$ cat src/rtl/mem_port_arbiter_if.sv
// Bundle of requester, memory-request and memory-response signals around mem_port_arbiter.
// Signal suffixes are written from the arbiter's point of view.
interface mem_port_arbiter_if #(
    parameter int unsigned AddrW = 64,
    parameter int unsigned DataW = 64
);
    localparam int unsigned MaskW = DataW / 8;

    logic             if_valid_i;
    logic             if_ready_o;
    logic [AddrW-1:0] if_addr_i;
    logic             if_rvalid_o;
    logic [DataW-1:0] if_rdata_o;

    logic             lsu_valid_i;
    logic             lsu_ready_o;
    logic             lsu_we_i;
    logic [AddrW-1:0] lsu_addr_i;
    logic [DataW-1:0] lsu_wdata_i;
    logic [MaskW-1:0] lsu_wmask_i;
    logic             lsu_rvalid_o;
    logic [DataW-1:0] lsu_rdata_o;

    logic             mem_valid_o;
    logic             mem_ready_i;
    logic             mem_we_o;
    logic [AddrW-1:0] mem_addr_o;
    logic [DataW-1:0] mem_wdata_o;
    logic [MaskW-1:0] mem_wmask_o;
    logic             mem_rvalid_i;
    logic [DataW-1:0] mem_rdata_i;

    modport slave (
        input  if_valid_i, if_addr_i,
        input  lsu_valid_i, lsu_we_i, lsu_addr_i, lsu_wdata_i, lsu_wmask_i,
        input  mem_ready_i, mem_rvalid_i, mem_rdata_i,
        output if_ready_o, if_rvalid_o, if_rdata_o,
        output lsu_ready_o, lsu_rvalid_o, lsu_rdata_o,
        output mem_valid_o, mem_we_o, mem_addr_o, mem_wdata_o, mem_wmask_o
    );

    modport master (
        output if_valid_i, if_addr_i,
        output lsu_valid_i, lsu_we_i, lsu_addr_i, lsu_wdata_i, lsu_wmask_i,
        output mem_ready_i, mem_rvalid_i, mem_rdata_i,
        input  if_ready_o, if_rvalid_o, if_rdata_o,
        input  lsu_ready_o, lsu_rvalid_o, lsu_rdata_o,
        input  mem_valid_o, mem_we_o, mem_addr_o, mem_wdata_o, mem_wmask_o
    );
endinterface

$ cat src/rtl/mem_port_arbiter.sv
// Single-outstanding arbiter sharing one memory port between instruction fetch and load/store.
// LSU has priority; a saturating starvation counter forces an IF win after StarveLimit LSU grants.
module mem_port_arbiter #(
    parameter int unsigned AddrW       = 64,
    parameter int unsigned DataW       = 64,
    parameter int unsigned StarveLimit = 4
) (
    input  logic                clk_i,
    input  logic                rst_i,
    mem_port_arbiter_if.slave   bus
);
    localparam int unsigned MaskW = DataW / 8;
    localparam int unsigned StW   = $clog2(StarveLimit + 1);
    localparam logic [StW-1:0] StarveMax = StW'(StarveLimit);

    localparam logic [1:0] StIdle = 2'd0;
    localparam logic [1:0] StReq  = 2'd1;
    localparam logic [1:0] StResp = 2'd2;

    logic [1:0]       r_state;
    logic             r_owner;
    logic [StW-1:0]   r_starve;
    logic             r_mem_valid;
    logic             r_mem_we;
    logic [AddrW-1:0] r_mem_addr;
    logic [DataW-1:0] r_mem_wdata;
    logic [MaskW-1:0] r_mem_wmask;
    logic             r_if_rvalid;
    logic [DataW-1:0] r_if_rdata;
    logic             r_lsu_rvalid;
    logic [DataW-1:0] r_lsu_rdata;

    logic             w_idle;
    logic             w_lsu_win;
    logic             w_if_win;
    logic [StW-1:0]   w_starve_lsu;

    always_comb begin
        // Readies are held low while rst_i is asserted.
        w_idle    = (r_state == StIdle) && !rst_i;
        w_lsu_win = w_idle && bus.lsu_valid_i && !(bus.if_valid_i && (r_starve == StarveMax));
        w_if_win  = w_idle && bus.if_valid_i && !w_lsu_win;
        if (!bus.if_valid_i) begin
            w_starve_lsu = '0;
        end else if (r_starve == StarveMax) begin
            w_starve_lsu = r_starve;
        end else begin
            w_starve_lsu = r_starve + 1'b1;
        end
    end

    always_ff @(posedge clk_i) begin
        if (rst_i) begin
            r_state      <= StIdle;
            r_owner      <= 1'b0;
            r_starve     <= '0;
            r_mem_valid  <= 1'b0;
            r_mem_we     <= 1'b0;
            r_mem_addr   <= '0;
            r_mem_wdata  <= '0;
            r_mem_wmask  <= '0;
            r_if_rvalid  <= 1'b0;
            r_if_rdata   <= '0;
            r_lsu_rvalid <= 1'b0;
            r_lsu_rdata  <= '0;
        end else begin
            r_if_rvalid  <= 1'b0;
            r_lsu_rvalid <= 1'b0;
            case (r_state)
                StIdle: begin
                    if (w_lsu_win) begin
                        r_mem_valid <= 1'b1;
                        r_mem_we    <= bus.lsu_we_i;
                        r_mem_addr  <= bus.lsu_addr_i;
                        r_mem_wdata <= bus.lsu_wdata_i;
                        r_mem_wmask <= bus.lsu_wmask_i;
                        r_owner     <= 1'b1;
                        r_starve    <= w_starve_lsu;
                        r_state     <= StReq;
                    end else if (w_if_win) begin
                        r_mem_valid <= 1'b1;
                        r_mem_we    <= 1'b0;
                        r_mem_addr  <= bus.if_addr_i;
                        r_mem_wdata <= '0;
                        r_mem_wmask <= '0;
                        r_owner     <= 1'b0;
                        r_starve    <= '0;
                        r_state     <= StReq;
                    end
                end
                StReq: begin
                    if (bus.mem_ready_i) begin
                        r_mem_valid <= 1'b0;
                        r_state     <= StResp;
                    end
                end
                StResp: begin
                    if (bus.mem_rvalid_i) begin
                        if (r_owner) begin
                            r_lsu_rvalid <= 1'b1;
                            r_lsu_rdata  <= r_mem_we ? '0 : bus.mem_rdata_i;
                        end else begin
                            r_if_rvalid <= 1'b1;
                            r_if_rdata  <= bus.mem_rdata_i;
                        end
                        r_state <= StIdle;
                    end
                end
                default: begin
                    r_mem_valid <= 1'b0;
                    r_state     <= StIdle;
                end
            endcase
        end
    end

    assign bus.if_ready_o   = w_if_win;
    assign bus.lsu_ready_o  = w_lsu_win;
    assign bus.if_rvalid_o  = r_if_rvalid;
    assign bus.if_rdata_o   = r_if_rdata;
    assign bus.lsu_rvalid_o = r_lsu_rvalid;
    assign bus.lsu_rdata_o  = r_lsu_rdata;
    assign bus.mem_valid_o  = r_mem_valid;
    assign bus.mem_we_o     = r_mem_we;
    assign bus.mem_addr_o   = r_mem_addr;
    assign bus.mem_wdata_o  = r_mem_wdata;
    assign bus.mem_wmask_o  = r_mem_wmask;
endmodule

$ cat src/flat_wrapper.sv
// flat-port wrapper written by rule: the top's interface ports become plain ports
module mem_port_arbiter_flat 
#(
    parameter int unsigned AddrW       = 64,
    parameter int unsigned DataW       = 64,
    parameter int unsigned StarveLimit = 4
)
  (clk_i, rst_i, bus_if_valid_i, bus_if_addr_i, bus_lsu_valid_i, bus_lsu_we_i, bus_lsu_addr_i, bus_lsu_wdata_i, bus_lsu_wmask_i, bus_mem_ready_i, bus_mem_rvalid_i, bus_mem_rdata_i, bus_if_ready_o, bus_if_rvalid_o, bus_if_rdata_o, bus_lsu_ready_o, bus_lsu_rvalid_o, bus_lsu_rdata_o, bus_mem_valid_o, bus_mem_we_o, bus_mem_addr_o, bus_mem_wdata_o, bus_mem_wmask_o);
  mem_port_arbiter_if #(.AddrW(AddrW), .DataW(DataW)) bus_i ();
  input  logic clk_i;
  input  logic rst_i;
  input wire logic [$bits(bus_i.if_valid_i)-1:0] bus_if_valid_i;
  input wire logic [$bits(bus_i.if_addr_i)-1:0] bus_if_addr_i;
  input wire logic [$bits(bus_i.lsu_valid_i)-1:0] bus_lsu_valid_i;
  input wire logic [$bits(bus_i.lsu_we_i)-1:0] bus_lsu_we_i;
  input wire logic [$bits(bus_i.lsu_addr_i)-1:0] bus_lsu_addr_i;
  input wire logic [$bits(bus_i.lsu_wdata_i)-1:0] bus_lsu_wdata_i;
  input wire logic [$bits(bus_i.lsu_wmask_i)-1:0] bus_lsu_wmask_i;
  input wire logic [$bits(bus_i.mem_ready_i)-1:0] bus_mem_ready_i;
  input wire logic [$bits(bus_i.mem_rvalid_i)-1:0] bus_mem_rvalid_i;
  input wire logic [$bits(bus_i.mem_rdata_i)-1:0] bus_mem_rdata_i;
  output wire logic [$bits(bus_i.if_ready_o)-1:0] bus_if_ready_o;
  output wire logic [$bits(bus_i.if_rvalid_o)-1:0] bus_if_rvalid_o;
  output wire logic [$bits(bus_i.if_rdata_o)-1:0] bus_if_rdata_o;
  output wire logic [$bits(bus_i.lsu_ready_o)-1:0] bus_lsu_ready_o;
  output wire logic [$bits(bus_i.lsu_rvalid_o)-1:0] bus_lsu_rvalid_o;
  output wire logic [$bits(bus_i.lsu_rdata_o)-1:0] bus_lsu_rdata_o;
  output wire logic [$bits(bus_i.mem_valid_o)-1:0] bus_mem_valid_o;
  output wire logic [$bits(bus_i.mem_we_o)-1:0] bus_mem_we_o;
  output wire logic [$bits(bus_i.mem_addr_o)-1:0] bus_mem_addr_o;
  output wire logic [$bits(bus_i.mem_wdata_o)-1:0] bus_mem_wdata_o;
  output wire logic [$bits(bus_i.mem_wmask_o)-1:0] bus_mem_wmask_o;
  assign bus_i.if_valid_i = bus_if_valid_i;
  assign bus_i.if_addr_i = bus_if_addr_i;
  assign bus_i.lsu_valid_i = bus_lsu_valid_i;
  assign bus_i.lsu_we_i = bus_lsu_we_i;
  assign bus_i.lsu_addr_i = bus_lsu_addr_i;
  assign bus_i.lsu_wdata_i = bus_lsu_wdata_i;
  assign bus_i.lsu_wmask_i = bus_lsu_wmask_i;
  assign bus_i.mem_ready_i = bus_mem_ready_i;
  assign bus_i.mem_rvalid_i = bus_mem_rvalid_i;
  assign bus_i.mem_rdata_i = bus_mem_rdata_i;
  assign bus_if_ready_o = bus_i.if_ready_o;
  assign bus_if_rvalid_o = bus_i.if_rvalid_o;
  assign bus_if_rdata_o = bus_i.if_rdata_o;
  assign bus_lsu_ready_o = bus_i.lsu_ready_o;
  assign bus_lsu_rvalid_o = bus_i.lsu_rvalid_o;
  assign bus_lsu_rdata_o = bus_i.lsu_rdata_o;
  assign bus_mem_valid_o = bus_i.mem_valid_o;
  assign bus_mem_we_o = bus_i.mem_we_o;
  assign bus_mem_addr_o = bus_i.mem_addr_o;
  assign bus_mem_wdata_o = bus_i.mem_wdata_o;
  assign bus_mem_wmask_o = bus_i.mem_wmask_o;
  mem_port_arbiter #(.AddrW(AddrW), .DataW(DataW), .StarveLimit(StarveLimit)) u_core (.clk_i(clk_i), .rst_i(rst_i), .bus(bus_i));
endmodule
$ cat config.mk
export PLATFORM = ihp-sg13g2
export DESIGN_NAME = mem_port_arbiter_flat
export DESIGN_NICKNAME = d
export VERILOG_FILES = /design/src/rtl/mem_port_arbiter_if.sv /design/src/rtl/mem_port_arbiter.sv /design/src/flat_wrapper.sv
export SDC_FILE = /design/constraint.sdc
export NUM_CORES = 1
export LEC_CHECK = 0
export BUFFER_PORTS_ARGS = -buffer_cell sg13g2_buf_2
export CAP_MARGIN = 5
export CORE_UTILIZATION = 30
export DETAILED_ROUTE_END_ITERATION = 7
export GPL_TIMING_DRIVEN = 0
export PLACE_DENSITY = 0.61
export SLEW_MARGIN = 20
export SYNTH_ARGS = -nofsm -noshare
export SYNTH_HDL_FRONTEND = slang
export SYNTH_SLANG_ARGS = --single-unit
$ cat constraint.sdc
create_clock -name clk_i -period 1.91 [get_ports clk_i]
set_input_delay 0.2865 -clock clk_i [delete_from_list [all_inputs] [get_ports clk_i]]
set_output_delay 0.2865 -clock clk_i [all_outputs]
set_load 0.02 [all_outputs]
==> impl_summary.log, run 1 <==
INFO  metric layout_min_cycle_time = 1.764 ns
INFO  metric clock_sink_count = around 270
INFO  metric antenna_violations_before_repair = 0
INFO  metric final_nets = 2,570
INFO  metric die_h = around 320 um
INFO  metric antenna-diode-count = 0
INFO  metric finalHoldViolations = 0
INFO  metric power_frac_clock = 0.371
INFO  metric floorplan.die_area = between 100,000 and 150,000 um2
INFO  metric detail_route.first_pass.iterations = 5
INFO  metric register_bit_count_reported_by_yosys = between 200 and 300
INFO  metric routabilityCongestion = approximately 0.66
INFO  metric route.antenna.remaining_nets = 0
INFO  metric worst-endpoint-arrival = approximately 1.5 ns
INFO  metric worst-slew-pin-transition = approximately 0.38 ns
INFO  metric route.vias.total = ~13k
INFO  metric cp_slowest_cell = sg13g2_buf_1
INFO  metric power.static_leakage = approximately 3000 nW
INFO  metric core_region_area = between 70,000 and 80,000 um2
INFO  metric insertion_delay = between 0.2 and 0.3 ns
INFO  metric seq_area_frac_synth = 0.5598
INFO  metric start_util = 0.3038
INFO  metric cp.required = 1.62 ns
INFO  metric p_comb_frac = 0.097
INFO  metric num-fill-cells = about 4.8k
INFO  metric number_of_buffers_on_the_longest_clock_path = 3
INFO  metric detail_route.drc_violations = 0
INFO  metric port_buffers = around 540
INFO  metric post-route-worst-setup-slack = 0.1462 ns
INFO  metric route.final.wire_length = 79.45 mm
INFO  metric ys.warnings.count = 1
INFO  metric hold_class = input pin to flop
INFO  metric max-vdd-ir-drop = 16.95 mV
INFO  metric htree_levels = 3
INFO  metric layout_commonest_cell = sg13g2_buf_2
INFO  metric detail_route.vias_per_cell = 5.511
INFO  metric synth_cell_types = 32
INFO  metric wire_length_of_the_first_global_routing_pass = about 110 mm
INFO  metric die_w = approximately 320 um
INFO  metric overflow_after_grt = 0
INFO  metric cp_slowest_stage_delay = approximately 0.22 ns
INFO  metric synth_area_per_cell = 18.19 um2
INFO  metric fmaxAchievable = between 500 and 600 MHz
INFO  metric final_cell_mix = sg13g2_buf_2, sg13g2_nand2_1, sg13g2_dfrbpq_1, sg13g2_tiehi, sg13g2_a21oi_1
INFO  metric run_status = completed
INFO  metric whs = 0.1860 ns
INFO  metric setup_viol_count_final = 0
INFO  metric total_clock_buffers_created_by_cts = 44
INFO  metric postPlaceCellArea = 31,740 um2
INFO  metric crit_path_start_kind = flop
INFO  metric tap-cell-count = 0
INFO  metric critical_path.endpoint_type = output port
INFO  metric finalCritPeriodShare = 0.9235
INFO  metric post_synth_inst_count = 1,318
INFO  metric hpwlAfterDp = around 67 mm
INFO  metric share_of_post_route_cells_with_drive_strength_above_1 = 0.3274
INFO  metric first_global_vias = 13.81k
INFO  metric clock_tree_from_tritoncts = built
INFO  metric cap_violations = 0
INFO  metric p_per_area = between 400 and 500 nW/um2
INFO  metric worst_setup_slack_after_placement = -0.09952 ns
INFO  metric netlist.top_cell.by_area = sg13g2_dfrbpq_1
INFO  metric cts.repair_timing.setup_buffer_count = 0
INFO  metric final_core_util = 0.4310
INFO  metric final_design_area_excluding_fillers = approximately 34,000 um2
INFO  metric timing.slew.headroom = 0.8468
INFO  metric netlist_top_cells_area = sg13g2_dfrbpq_1, sg13g2_nand2_1, sg13g2_a21oi_1
INFO  metric power.share.sequential = 0.532
INFO  metric max_fanout_violation_count = 0
INFO  metric io-pin-count = ~540
INFO  metric largest_net_degree_at_the_start_of_global_routing = 9
INFO  metric wire_per_inst = ~35 um
INFO  metric grt_setup_unrepaired = no
INFO  metric sw_frac_of_total = 0.1851
INFO  metric area_growth_syn_to_layout = 41.88%
INFO  metric worstSetupPathType = flop to output port
INFO  metric drv_slew = 0
INFO  metric detailedRoute.firstIterationViolations = 736
INFO  metric crit_fanout = 8
INFO  metric p_int = 12.50 mW
INFO  metric cp_cell_sequence = buf_8 > nor2_1 > a21oi_2 > buf_8 > buf_16 > buf_1 > buf_2 > nor2_1 > buf_2
INFO  metric synth_top_area_frac = 0.5598
INFO  metric net-switching-power = about 2.8 mW
INFO  metric grt_use_total = 0.1006
INFO  metric row_count = 74
INFO  metric timing.clock.skew = about 0.006 ns
INFO  metric worst_setup_hold_path_clk_slew = approximately 0.030 ns
INFO  metric buffer_cell_driving_the_clock_tree_root = sg13g2_buf_16
INFO  metric syn_area = between 20,000 and 25,000 um2
-- metal layers --
layer / track usage / routed length (um) / vias to the layer above
Metal5: 0.0004050 / 251 / -
Metal2: 0.2253 / 38200 / 5945
Metal3: 0.1791 / 39050 / 281
Metal1: - / - / 6445
Metal4: 0.0009260 / 1945 / 21
-- through the flow --
step | setup TNS (ns) | cells | power [mW]
2_1_floorplan | 0 | 1591 | 8.962
4_1_cts | 0 | 2303 | 15.39
3_3_place_gp | 0 | 2129 | 9.593
5_1_grt | 0 | 2303 | 15.75
3_5_place_dp | -2.064 | 2253 | 9.696
6_report | 0 | 2303 | 15.34
-- flip-flops by register name, indices dropped and copies added (netlist names) --
name and flops:
u_core.bus.lsu_rvalid_o 1, u_core.r_starve 3, u_core.r_owner 1, u_core.bus.lsu_rdata_o 64
u_core.bus.if_rdata_o 64, u_core.bus.if_rvalid_o 1, u_core.r_state 2, u_core.bus.mem_wdata_o 64
u_core.bus.mem_valid_o 1, u_core.bus.mem_addr_o 64, u_core.bus.mem_we_o 1, u_core.bus.mem_wmask_o 8
-- Yosys cell counts --
cell and n:
sg13g2_buf_2 31, sg13g2_tiehi 1, sg13g2_nand2b_1 2, sg13g2_buf_4 26, sg13g2_nand3b_1 65, sg13g2_o21ai_1 4
sg13g2_nor2_1 6, sg13g2_and2_2 1, sg13g2_a22oi_1 64, sg13g2_inv_1 68, sg13g2_buf_16 16, sg13g2_and2_1 3
sg13g2_a21o_1 1, sg13g2_nor2b_1 1, sg13g2_nor2b_2 1, sg13g2_nand4_1 1, sg13g2_nand2_2 60, sg13g2_nor3_2 1
sg13g2_buf_8 23, sg13g2_nand2_1 275, sg13g2_or2_1 1, sg13g2_xnor2_1 1, sg13g2_dfrbpq_1 274, sg13g2_buf_1 39
sg13g2_nand3_1 75, sg13g2_or3_1 1, sg13g2_a21oi_1 208, sg13g2_nor4_1 1, sg13g2_mux2_1 1, sg13g2_a21oi_2 1
sg13g2_a221oi_1 64, sg13g2_and3_2 2
-- cells by family after synthesis --
logic type      synth area share
buf+inv                   0.1076
flops                     0.5598
xor+xnor               0.0006053
compound gates            0.1490
other cells            0.0003027
simple gates              0.1819
mux                    0.0007567
-- worst paths after layout --
kind,from,end,slack (ns),cells after the start
worst min-delay path,bus_if_addr_i[54],u_core.bus.mem_addr_o[54],0.19,3
worst max register to register,u_core.r_state[1],u_core.bus.mem_addr_o[28],0.19,10
worst min register to register,u_core.bus.lsu_rdata_o[39],u_core.bus.lsu_rdata_o[39],0.29,2
worst max-delay path,u_core.r_starve[0],bus_if_ready_o,0.15,9
-- area by class of cell --
class                   count  area [um2]  share of cell area
flip-flops and latches    274       13420              0.3945
inverters                  68       370.1             0.01088
tie cells                 274        1989             0.05845
plain buffers             135        2210             0.06495
repair buffers            662        5793              0.1703
clock buffers              50        2268             0.06666
multi-input cells         840        7971              0.2343
-- power by group through the flow --
stage	clock, mW	combinational (mW)	sequential [mW]
2_1_floorplan	0	0.636	8.33
3_3_place_gp	0	1.38	8.21
3_5_place_dp	0	1.48	8.22
4_1_cts	5.76	1.48	8.16
5_1_grt	5.97	1.61	8.17
6_report	5.69	1.49	8.16
-- repair_timing --
item | 4_1_cts | 5_1_grt
endpoints found under the setup margin | 3 | 49
resized for setup | 3 | 2
gates cloned | 0 | 0
hold buffers | 0 | 0
-- worst max-delay path, delay by kind of cell, from the launching register on --
kind	cells	cell delay, ns
AOI/OAI and AO/OA	1	0.08
buffers and inverters	6	0.77
DFF	1	0.18
and+or+nand+nor	2	0.17
Note: power is estimated with default switching activity, not from simulation.
==> inputs of run 2 (changes only) <==
--- a/config.mk
+++ b/config.mk
@@ -10,7 +10,7 @@
 export CORE_UTILIZATION = 30
 export DETAILED_ROUTE_END_ITERATION = 7
 export GPL_TIMING_DRIVEN = 0
-export PLACE_DENSITY = 0.61
+export PLACE_DENSITY = 0.62
 export SLEW_MARGIN = 20
 export SYNTH_ARGS = -nofsm -noshare
 export SYNTH_HDL_FRONTEND = slang
==> constraint.sdc (replaced) <==
create_clock -name clk_i -period 1.91 [get_ports clk_i]
set_input_delay 0.382 -clock clk_i [delete_from_list [all_inputs] [get_ports clk_i]]
set_output_delay 0.382 -clock clk_i [all_outputs]
set_load 0.02 [all_outputs]
==> impl_summary.log, run 2 (synthesized netlist as in run 1, its figures left out) <==
INFO  metric routabilityCongestion = 0.6590 (was 0.6570)
INFO  metric number_of_buffers_on_the_longest_clock_path = 3 (unchanged)
INFO  metric layout_commonest_cell = sg13g2_buf_2 (unchanged)
INFO  metric wire_per_inst = 34.65 um (was 34.50 um)
INFO  metric antenna_violations_before_repair = 0 (unchanged)
INFO  metric cap_violations = 0 (unchanged)
INFO  metric num-fill-cells = 4,864 (was 4,839)
INFO  metric worstSetupPathType = flop to output port (unchanged)
INFO  metric max-vdd-ir-drop = 13.92 mV (was 16.95 mV)
INFO  metric layout_min_cycle_time = 1.809 ns (was 1.764 ns)
INFO  metric power.share.sequential = 0.531 (was 0.532)
INFO  metric clock_sink_count = 274 (unchanged)
INFO  metric worst_setup_hold_path_clk_slew = 0.03 ns (about the same)
INFO  metric cp.required = 1.53 ns (was 1.62 ns)
INFO  metric total_power = 15.37 mW (was 15.34 mW)
INFO  metric p_int = 12.50 mW (about the same)
INFO  metric timing.clock.skew = 0.007595 ns (was 0.005998 ns)
INFO  metric sw_frac_of_total = 0.1863 (was 0.1851)
INFO  metric fmaxAchievable = 552.7 MHz (was 566.9 MHz)
INFO  metric cp_slowest_cell = sg13g2_dfrbpq_1 (was sg13g2_buf_1)
INFO  metric whs = 0.2851 ns (was 0.1860 ns)
INFO  metric route.antenna.remaining_nets = 0 (unchanged)
INFO  metric largest_net_degree_at_the_start_of_global_routing = 9 (unchanged)
INFO  metric final_cells = 2,303 (unchanged)
INFO  metric share_of_post_route_cells_with_drive_strength_above_1 = 0.3278 (was 0.3274)
INFO  metric p_comb_frac = 0.098 (was 0.097)
INFO  metric setup_viol_count_final = 0 (unchanged)
INFO  metric total_clock_buffers_created_by_cts = 44 (unchanged)
INFO  metric dp_cells = 2,253 (unchanged)
INFO  metric clock_tree_from_tritoncts = built (unchanged)
INFO  metric power_frac_clock = 0.372 (was 0.371)
INFO  metric antenna-diode-count = 0 (unchanged)
INFO  metric crit_fanout = 8 (unchanged)
INFO  metric grt_use_total = 0.1004 (was 0.1006)
INFO  metric area_growth_syn_to_layout = 41.95% (was 41.88%)
INFO  metric finalCritPeriodShare = 0.9473 (was 0.9235)
INFO  metric io-pin-count = 541 (unchanged)
INFO  metric cp_slowest_stage_delay = 0.18 ns (was 0.22 ns)
INFO  metric crit_path_frequent_cell = sg13g2_buf_8
INFO  metric postPlaceCellArea = 31,740 um2 (unchanged)
INFO  metric insertion_delay = 0.27 ns (about the same)
INFO  metric first_global_vias = 13.72k (was 13.81k)
INFO  metric wire_length_of_the_first_global_routing_pass = 112.3 mm (was 112.6 mm)
INFO  metric final_cell_mix = sg13g2_buf_2, sg13g2_nand2_1, sg13g2_dfrbpq_1, sg13g2_tiehi, sg13g2_a21oi_1 (unchanged)
INFO  metric power.static_leakage = 3017 nW (was 3018 nW)
INFO  metric tap-cell-count = 0 (unchanged)
INFO  metric row_count = 74 (unchanged)
INFO  metric p_per_area = 451.5 nW/um2 (was 450.9 nW/um2)
INFO  metric crit_path_start_kind = flop (unchanged)
INFO  metric timing.slew.headroom = 0.8422 (was 0.8468)
INFO  metric cts.repair_timing.setup_buffer_count = 0 (unchanged)
INFO  metric grt_setup_unrepaired = no (unchanged)
INFO  metric detail_route.vias_per_cell = 5.561 (was 5.511)
INFO  metric cp_cell_sequence = buf_8 > nor3_2 > buf_8 > and2_1 > buf_8 > buf_1 > buf_4 > buf_2 (was buf_8 > nor2_1 > a21oi_2 > buf_8 > buf_16 > buf_1 > buf_2 > nor2_1 > buf_2)
INFO  metric setup_total_neg_slack = 0 ns (unchanged)
INFO  metric detail_route.first_pass.iterations = 5 (unchanged)
INFO  metric hpwlAfterDp = 67.26 mm (was 67.02 mm)
INFO  metric hold_class = input pin to flop (unchanged)
INFO  metric final_design_area_excluding_fillers = 34,040 um2 (was 34,020 um2)
INFO  metric finalHoldViolations = 0 (unchanged)
INFO  metric worst-endpoint-arrival = 1.43 ns (was 1.48 ns)
INFO  metric buffer_cell_driving_the_clock_tree_root = sg13g2_buf_16 (unchanged)
INFO  metric die_w = 317.7 um (unchanged)
INFO  metric die_h = 317.7 um (unchanged)
INFO  metric detailedRoute.firstIterationViolations = 659 (was 736)
INFO  metric detail_route.drc_violations = 0 (unchanged)
INFO  metric critical_path.endpoint_type = output port (unchanged)
INFO  metric run_status = completed (unchanged)
INFO  metric start_util = 0.3038 (unchanged)
INFO  metric final_nets = 2,570 (unchanged)
INFO  metric route.vias.total = 12.81k (was 12.69k)
INFO  metric net-switching-power = 2.863 mW (was 2.839 mW)
INFO  metric htree_levels = 3 (unchanged)
INFO  metric floorplan.die_area = 101,000 um2 (unchanged)
INFO  metric core_region_area = 78,950 um2 (unchanged)
INFO  metric route.final.wire_length = 79.79 mm (was 79.45 mm)
INFO  metric drv_slew = 0 (unchanged)
INFO  metric worst-slew-pin-transition = 0.3957 ns (was 0.3842 ns)
INFO  metric port_buffers = 538 (unchanged)
INFO  metric overflow_after_grt = 0 (unchanged)
INFO  metric setup.reg_to_reg.worst_slack = 0.17 ns (was 0.19 ns)
INFO  metric max_fanout_violation_count = 0 (unchanged)
==> run 2: changes by cell type in the layout (fill, tap and decap cells not counted) <==
cell / before / now
sg13g2_buf_1: 159 / 158
sg13g2_buf_8: 23 / 24
==> run 2: area by class of cell <==
cell class | instances | area, um2 | share of cell area
clock buffers | 50 | 2268 | 0.06663
inverters | 68 | 370.1 | 0.01087
plain buffers | 135 | 2210 | 0.06492
flip-flops and latches | 274 | 13420 | 0.3943
repair buffers | 662 | 5810 | 0.1707
multi-input cells | 840 | 7971 | 0.2342
tie cells | 274 | 1989 | 0.05842
==> run 2: routing by layer <==
metal	GRT usage	wire, um	up-vias	share of wire
Metal4	0.002862	2016	16	0.025
Metal1	-	-	6459	-
Metal2	0.2275	38560	6079	0.48
Metal3	0.1742	38880	252	0.49
Metal5	0.001316	333	-	0.0042
==> run 2: worst max-delay path: cells and delay by family, from the launching register on <==
family                 cells  cell delay, ns
DFF                        1            0.18
and+or+nand+nor            2            0.23
buffers and inverters      6            0.74
==> run 2: path summary, 6_finish.rpt <==
kind,startpoint,end,cells past startpoint
worst max register to register,u_core.r_state[1],u_core.bus.mem_addr_o[58],10
worst max-delay path,u_core.r_state[1],bus_lsu_ready_o,8
worst min-delay path,bus_if_addr_i[12],u_core.bus.mem_addr_o[12],3
worst min register to register,u_core.bus.lsu_rdata_o[10],u_core.bus.lsu_rdata_o[10],2
==> run 2: power groups by stage <==
| stage | registers (mW) | clock network, mW | logic [mW] |
|---|---|---|---|
| 6_report | 8.16 | 5.71 | 1.50 |
| 5_1_grt | 8.17 | 5.98 | 1.61 |
| 4_1_cts | 8.16 | 5.76 | 1.49 |
| 3_5_place_dp | 8.22 | 0 | 1.48 |
| 3_3_place_gp | 8.21 | 0 | 1.38 |
| 2_1_floorplan | 8.33 | 0 | 0.636 |
==> run 2: stage by stage <==
stage,util,setup WS [ns]
2_1_floorplan,-,0.4735
3_3_place_gp,0.3907,0.3249
3_5_place_dp,0.4021,-0.2695
4_1_cts,0.4310,0.02807
5_1_grt,0.4312,0.009134
6_report,0.4312,0.1007
==> run 2: what timing repair did <==
item / 4_1_cts / 5_1_grt
hold buffers: 0 / 0
setup endpoints to repair: 39 / 48
gates resized for setup: 5 / 3
==> inputs of run 3 (changes only) <==
--- a/config.mk
+++ b/config.mk
@@ -7,10 +7,12 @@
 export LEC_CHECK = 0
 export BUFFER_PORTS_ARGS = -buffer_cell sg13g2_buf_2
 export CAP_MARGIN = 5
+export CORE_MARGIN = 20
 export CORE_UTILIZATION = 30
 export DETAILED_ROUTE_END_ITERATION = 7
 export GPL_TIMING_DRIVEN = 0
 export PLACE_DENSITY = 0.62
+export RECOVER_POWER = 50
 export SLEW_MARGIN = 20
 export SYNTH_ARGS = -nofsm -noshare
 export SYNTH_HDL_FRONTEND = slang
==> impl_summary.log, run 3 (synthesized netlist as in run 1, its figures left out) <==
INFO  metric detailedRoute.firstIterationViolations = 676 (was 659)
INFO  metric detail_route.vias_per_cell = 5.508 (was 5.561)
INFO  metric worst-slew-pin-transition = 0.3507 ns (was 0.3957 ns)
INFO  metric die_h = 322.7 um (was 317.7 um)
INFO  metric route.vias.total = 12.70k (was 12.81k)
INFO  metric finalCritPeriodShare = 0.9354 (was 0.9473)
INFO  metric port_buffers = 538 (unchanged)
INFO  metric cp.required = 1.53 ns (about the same)
INFO  metric io-pin-count = 541 (unchanged)
INFO  metric final_cell_mix = sg13g2_buf_1, sg13g2_buf_2, sg13g2_nand2_1, sg13g2_dfrbpq_1, sg13g2_tiehi (was sg13g2_buf_2, sg13g2_nand2_1, sg13g2_dfrbpq_1, sg13g2_tiehi, sg13g2_a21oi_1)
INFO  metric area_growth_syn_to_layout = 39.86% (was 41.95%)
INFO  metric largest_net_degree_at_the_start_of_global_routing = 9 (unchanged)
INFO  metric post-route-worst-setup-slack = 0.1233 ns (was 0.1007 ns)
INFO  metric tap-cell-count = 0 (unchanged)
INFO  metric hold_class = input pin to flop (unchanged)
INFO  metric wire_per_inst = 34.47 um (was 34.65 um)
INFO  metric layout_commonest_cell = sg13g2_buf_1 (was sg13g2_buf_2)
INFO  metric max-vdd-ir-drop = 27.12 mV (was 13.92 mV)
INFO  metric routabilityCongestion = 0.6408 (was 0.6590)
INFO  metric worst-endpoint-arrival = 1.40 ns (was 1.43 ns)
INFO  metric route.final.wire_length = 79.48 mm (was 79.79 mm)
INFO  metric holdBufCountCts = 0 (unchanged)
INFO  metric insertion_delay = 0.28 ns (was 0.27 ns)
INFO  metric route.antenna.remaining_nets = 0 (unchanged)
INFO  metric cp_slowest_cell = sg13g2_dfrbpq_1 (unchanged)
INFO  metric hpwlAfterDp = 67.33 mm (was 67.26 mm)
INFO  metric drv_slew = 0 (unchanged)
INFO  metric metal4_layer_wire_length_in_the_routed_design = 1.932 mm (was 2.016 mm)
INFO  metric timing.clock.skew = 0.008802 ns (was 0.007595 ns)
INFO  metric power.static_leakage = 3008 nW (was 3017 nW)
INFO  metric cap_violations = 0 (unchanged)
INFO  metric floorplan.die_area = 104,200 um2 (was 101,000 um2)
INFO  metric metal2Wirelength = 37.98 mm (was 38.56 mm)
INFO  metric core_region_area = 78,950 um2 (unchanged)
INFO  metric final_nets = 2,573 (was 2,570)
INFO  metric setup_viol_count_final = 0 (unchanged)
INFO  metric overflow_after_grt = 0 (unchanged)
INFO  metric antenna_violations_before_repair = 0 (unchanged)
INFO  metric wire_length_of_the_first_global_routing_pass = 111.1 mm (was 112.3 mm)
INFO  metric clock_tree_from_tritoncts = built (unchanged)
INFO  metric finalHoldViolations = 0 (unchanged)
INFO  metric layout_min_cycle_time = 1.787 ns (was 1.809 ns)
INFO  metric top_layer_used = Metal5 (unchanged)
INFO  metric setup_total_neg_slack = 0 ns (unchanged)
INFO  metric p_per_area = 456.8 nW/um2 (was 451.5 nW/um2)
INFO  metric routed-wl-metal3 = 39.28 mm (was 38.88 mm)
INFO  metric detail_route.first_pass.iterations = 5 (unchanged)
INFO  metric run_status = completed (unchanged)
INFO  metric die_w = 322.7 um (was 317.7 um)
INFO  metric antenna-diode-count = 0 (unchanged)
INFO  metric critical_path.endpoint_type = output port (unchanged)
INFO  metric timing.slew.headroom = 0.8601 (was 0.8422)
INFO  metric buffer_cell_driving_the_clock_tree_root = sg13g2_buf_16 (unchanged)
INFO  metric share_of_post_route_cells_with_drive_strength_above_1 = 0.2121 (was 0.3278)
INFO  metric worstSetupPathType = flop to output port (unchanged)
INFO  metric max_fanout_violation_count = 0 (unchanged)
INFO  metric detail_route.drc_violations = 0 (unchanged)
INFO  metric crit_fanout = 8 (unchanged)
INFO  metric crit_path_start_kind = flop (unchanged)
INFO  metric total_clock_buffers_created_by_cts = 44 (unchanged)
INFO  metric worst_setup_hold_path_clk_slew = 0.03 ns (about the same)
INFO  metric htree_levels = 3 (unchanged)
INFO  metric cp_slowest_stage_delay = 0.18 ns (about the same)
INFO  metric cp_cell_sequence = buf_8 > nor3_2 > buf_8 > nand2_1 > buf_4 > buf_4 > buf_8 > buf_4 > nor2_1 > buf_4 (was buf_8 > nor3_2 > buf_8 > and2_1 > buf_8 > buf_1 > buf_4 > buf_2)
INFO  metric first_global_vias = 13.60k (was 13.72k)
INFO  metric grt_use_total = 0.09736 (was 0.1004)
INFO  metric clock_sink_count = 274 (unchanged)
INFO  metric number_of_buffers_on_the_longest_clock_path = 3 (unchanged)
INFO  metric start_util = 0.3038 (unchanged)
INFO  metric crit_path_frequent_cell = sg13g2_buf_4 (was sg13g2_buf_8)
INFO  metric row_count = 74 (unchanged)
INFO  metric worst_setup_slack_after_placement = -0.1727 ns (was -0.2695 ns)
INFO  metric fmaxAchievable = 559.7 MHz (was 552.7 MHz)
INFO  metric grt_setup_unrepaired = no (unchanged)
==> run 3: metal layers <==
layer,global-route usage,vias to the layer above
Metal1,-,6454
Metal2,0.2184,6005
Metal3,0.1725,226
Metal4,0.001726,16
Metal5,0.0007933,-
==> run 3: final timing paths <==
| check | startpoint | endpoint | slack (ns) | depth (start not counted) |
|---|---|---|---|---|
| setup / recovery | u_core.r_state[1] | bus_if_ready_o | 0.12 | 10 |
| hold / removal | bus_lsu_wdata_i[53] | u_core.bus.mem_wdata_o[53] | 0.28 | 3 |
| setup reg to reg | u_core.r_state[1] | u_core.bus.lsu_rdata_o[34] | 0.19 | 9 |
| hold reg to reg | u_core.bus.lsu_rdata_o[40] | u_core.bus.lsu_rdata_o[40] | 0.29 | 2 |
==> run 3: area by class of cell <==
class / instances / area, um2
fill: 4968 / 45410
tie: 274 / 1989
clock buffer: 50 / 2268
inverter: 68 / 370.1
multi-input combinational: 840 / 7967
timing repair buffer: 665 / 5352
sequential: 274 / 13420
buffer: 135 / 2170
==> run 3: repair_timing <==
item / 4_1_cts / 5_1_grt
gates resized for setup: 3 / 8
hold endpoints to repair: 0 / 0
setup endpoints to repair: 1 / 88
pin swaps: 0 / 0
setup buffers: 0 / 3
==> run 3: where the power goes <==
part           switching, mW  internal (mW)
Sequential            0.0825           8.07
Combinational          0.854          0.576
Clock                   1.92           3.81
Total                   2.86           12.5
==> run 3: per-stage QoR <==
stage          cell area, um2  total power [mW]  utilization  hold WS, ns  cells
2_1_floorplan           25960             8.962            -       0.2945   1591
5_1_grt                 33540             15.72       0.4248       0.2330   2306
3_5_place_dp            31740             9.689       0.4021       0.2850   2253
4_1_cts                 34020             15.41       0.4309       0.2291   2303
3_3_place_gp            30840             9.585       0.3907       0.2831   2129
6_report                33540             15.32       0.4248       0.2788   2306
==> run 3: critical path, delay by kind of cell, from the launching register on <==
| kind | cells | cell delay [ns] |
|---|---|---|
| buf+inv | 7 | 0.72 |
| simple gates | 3 | 0.23 |
| flops | 1 | 0.18 |
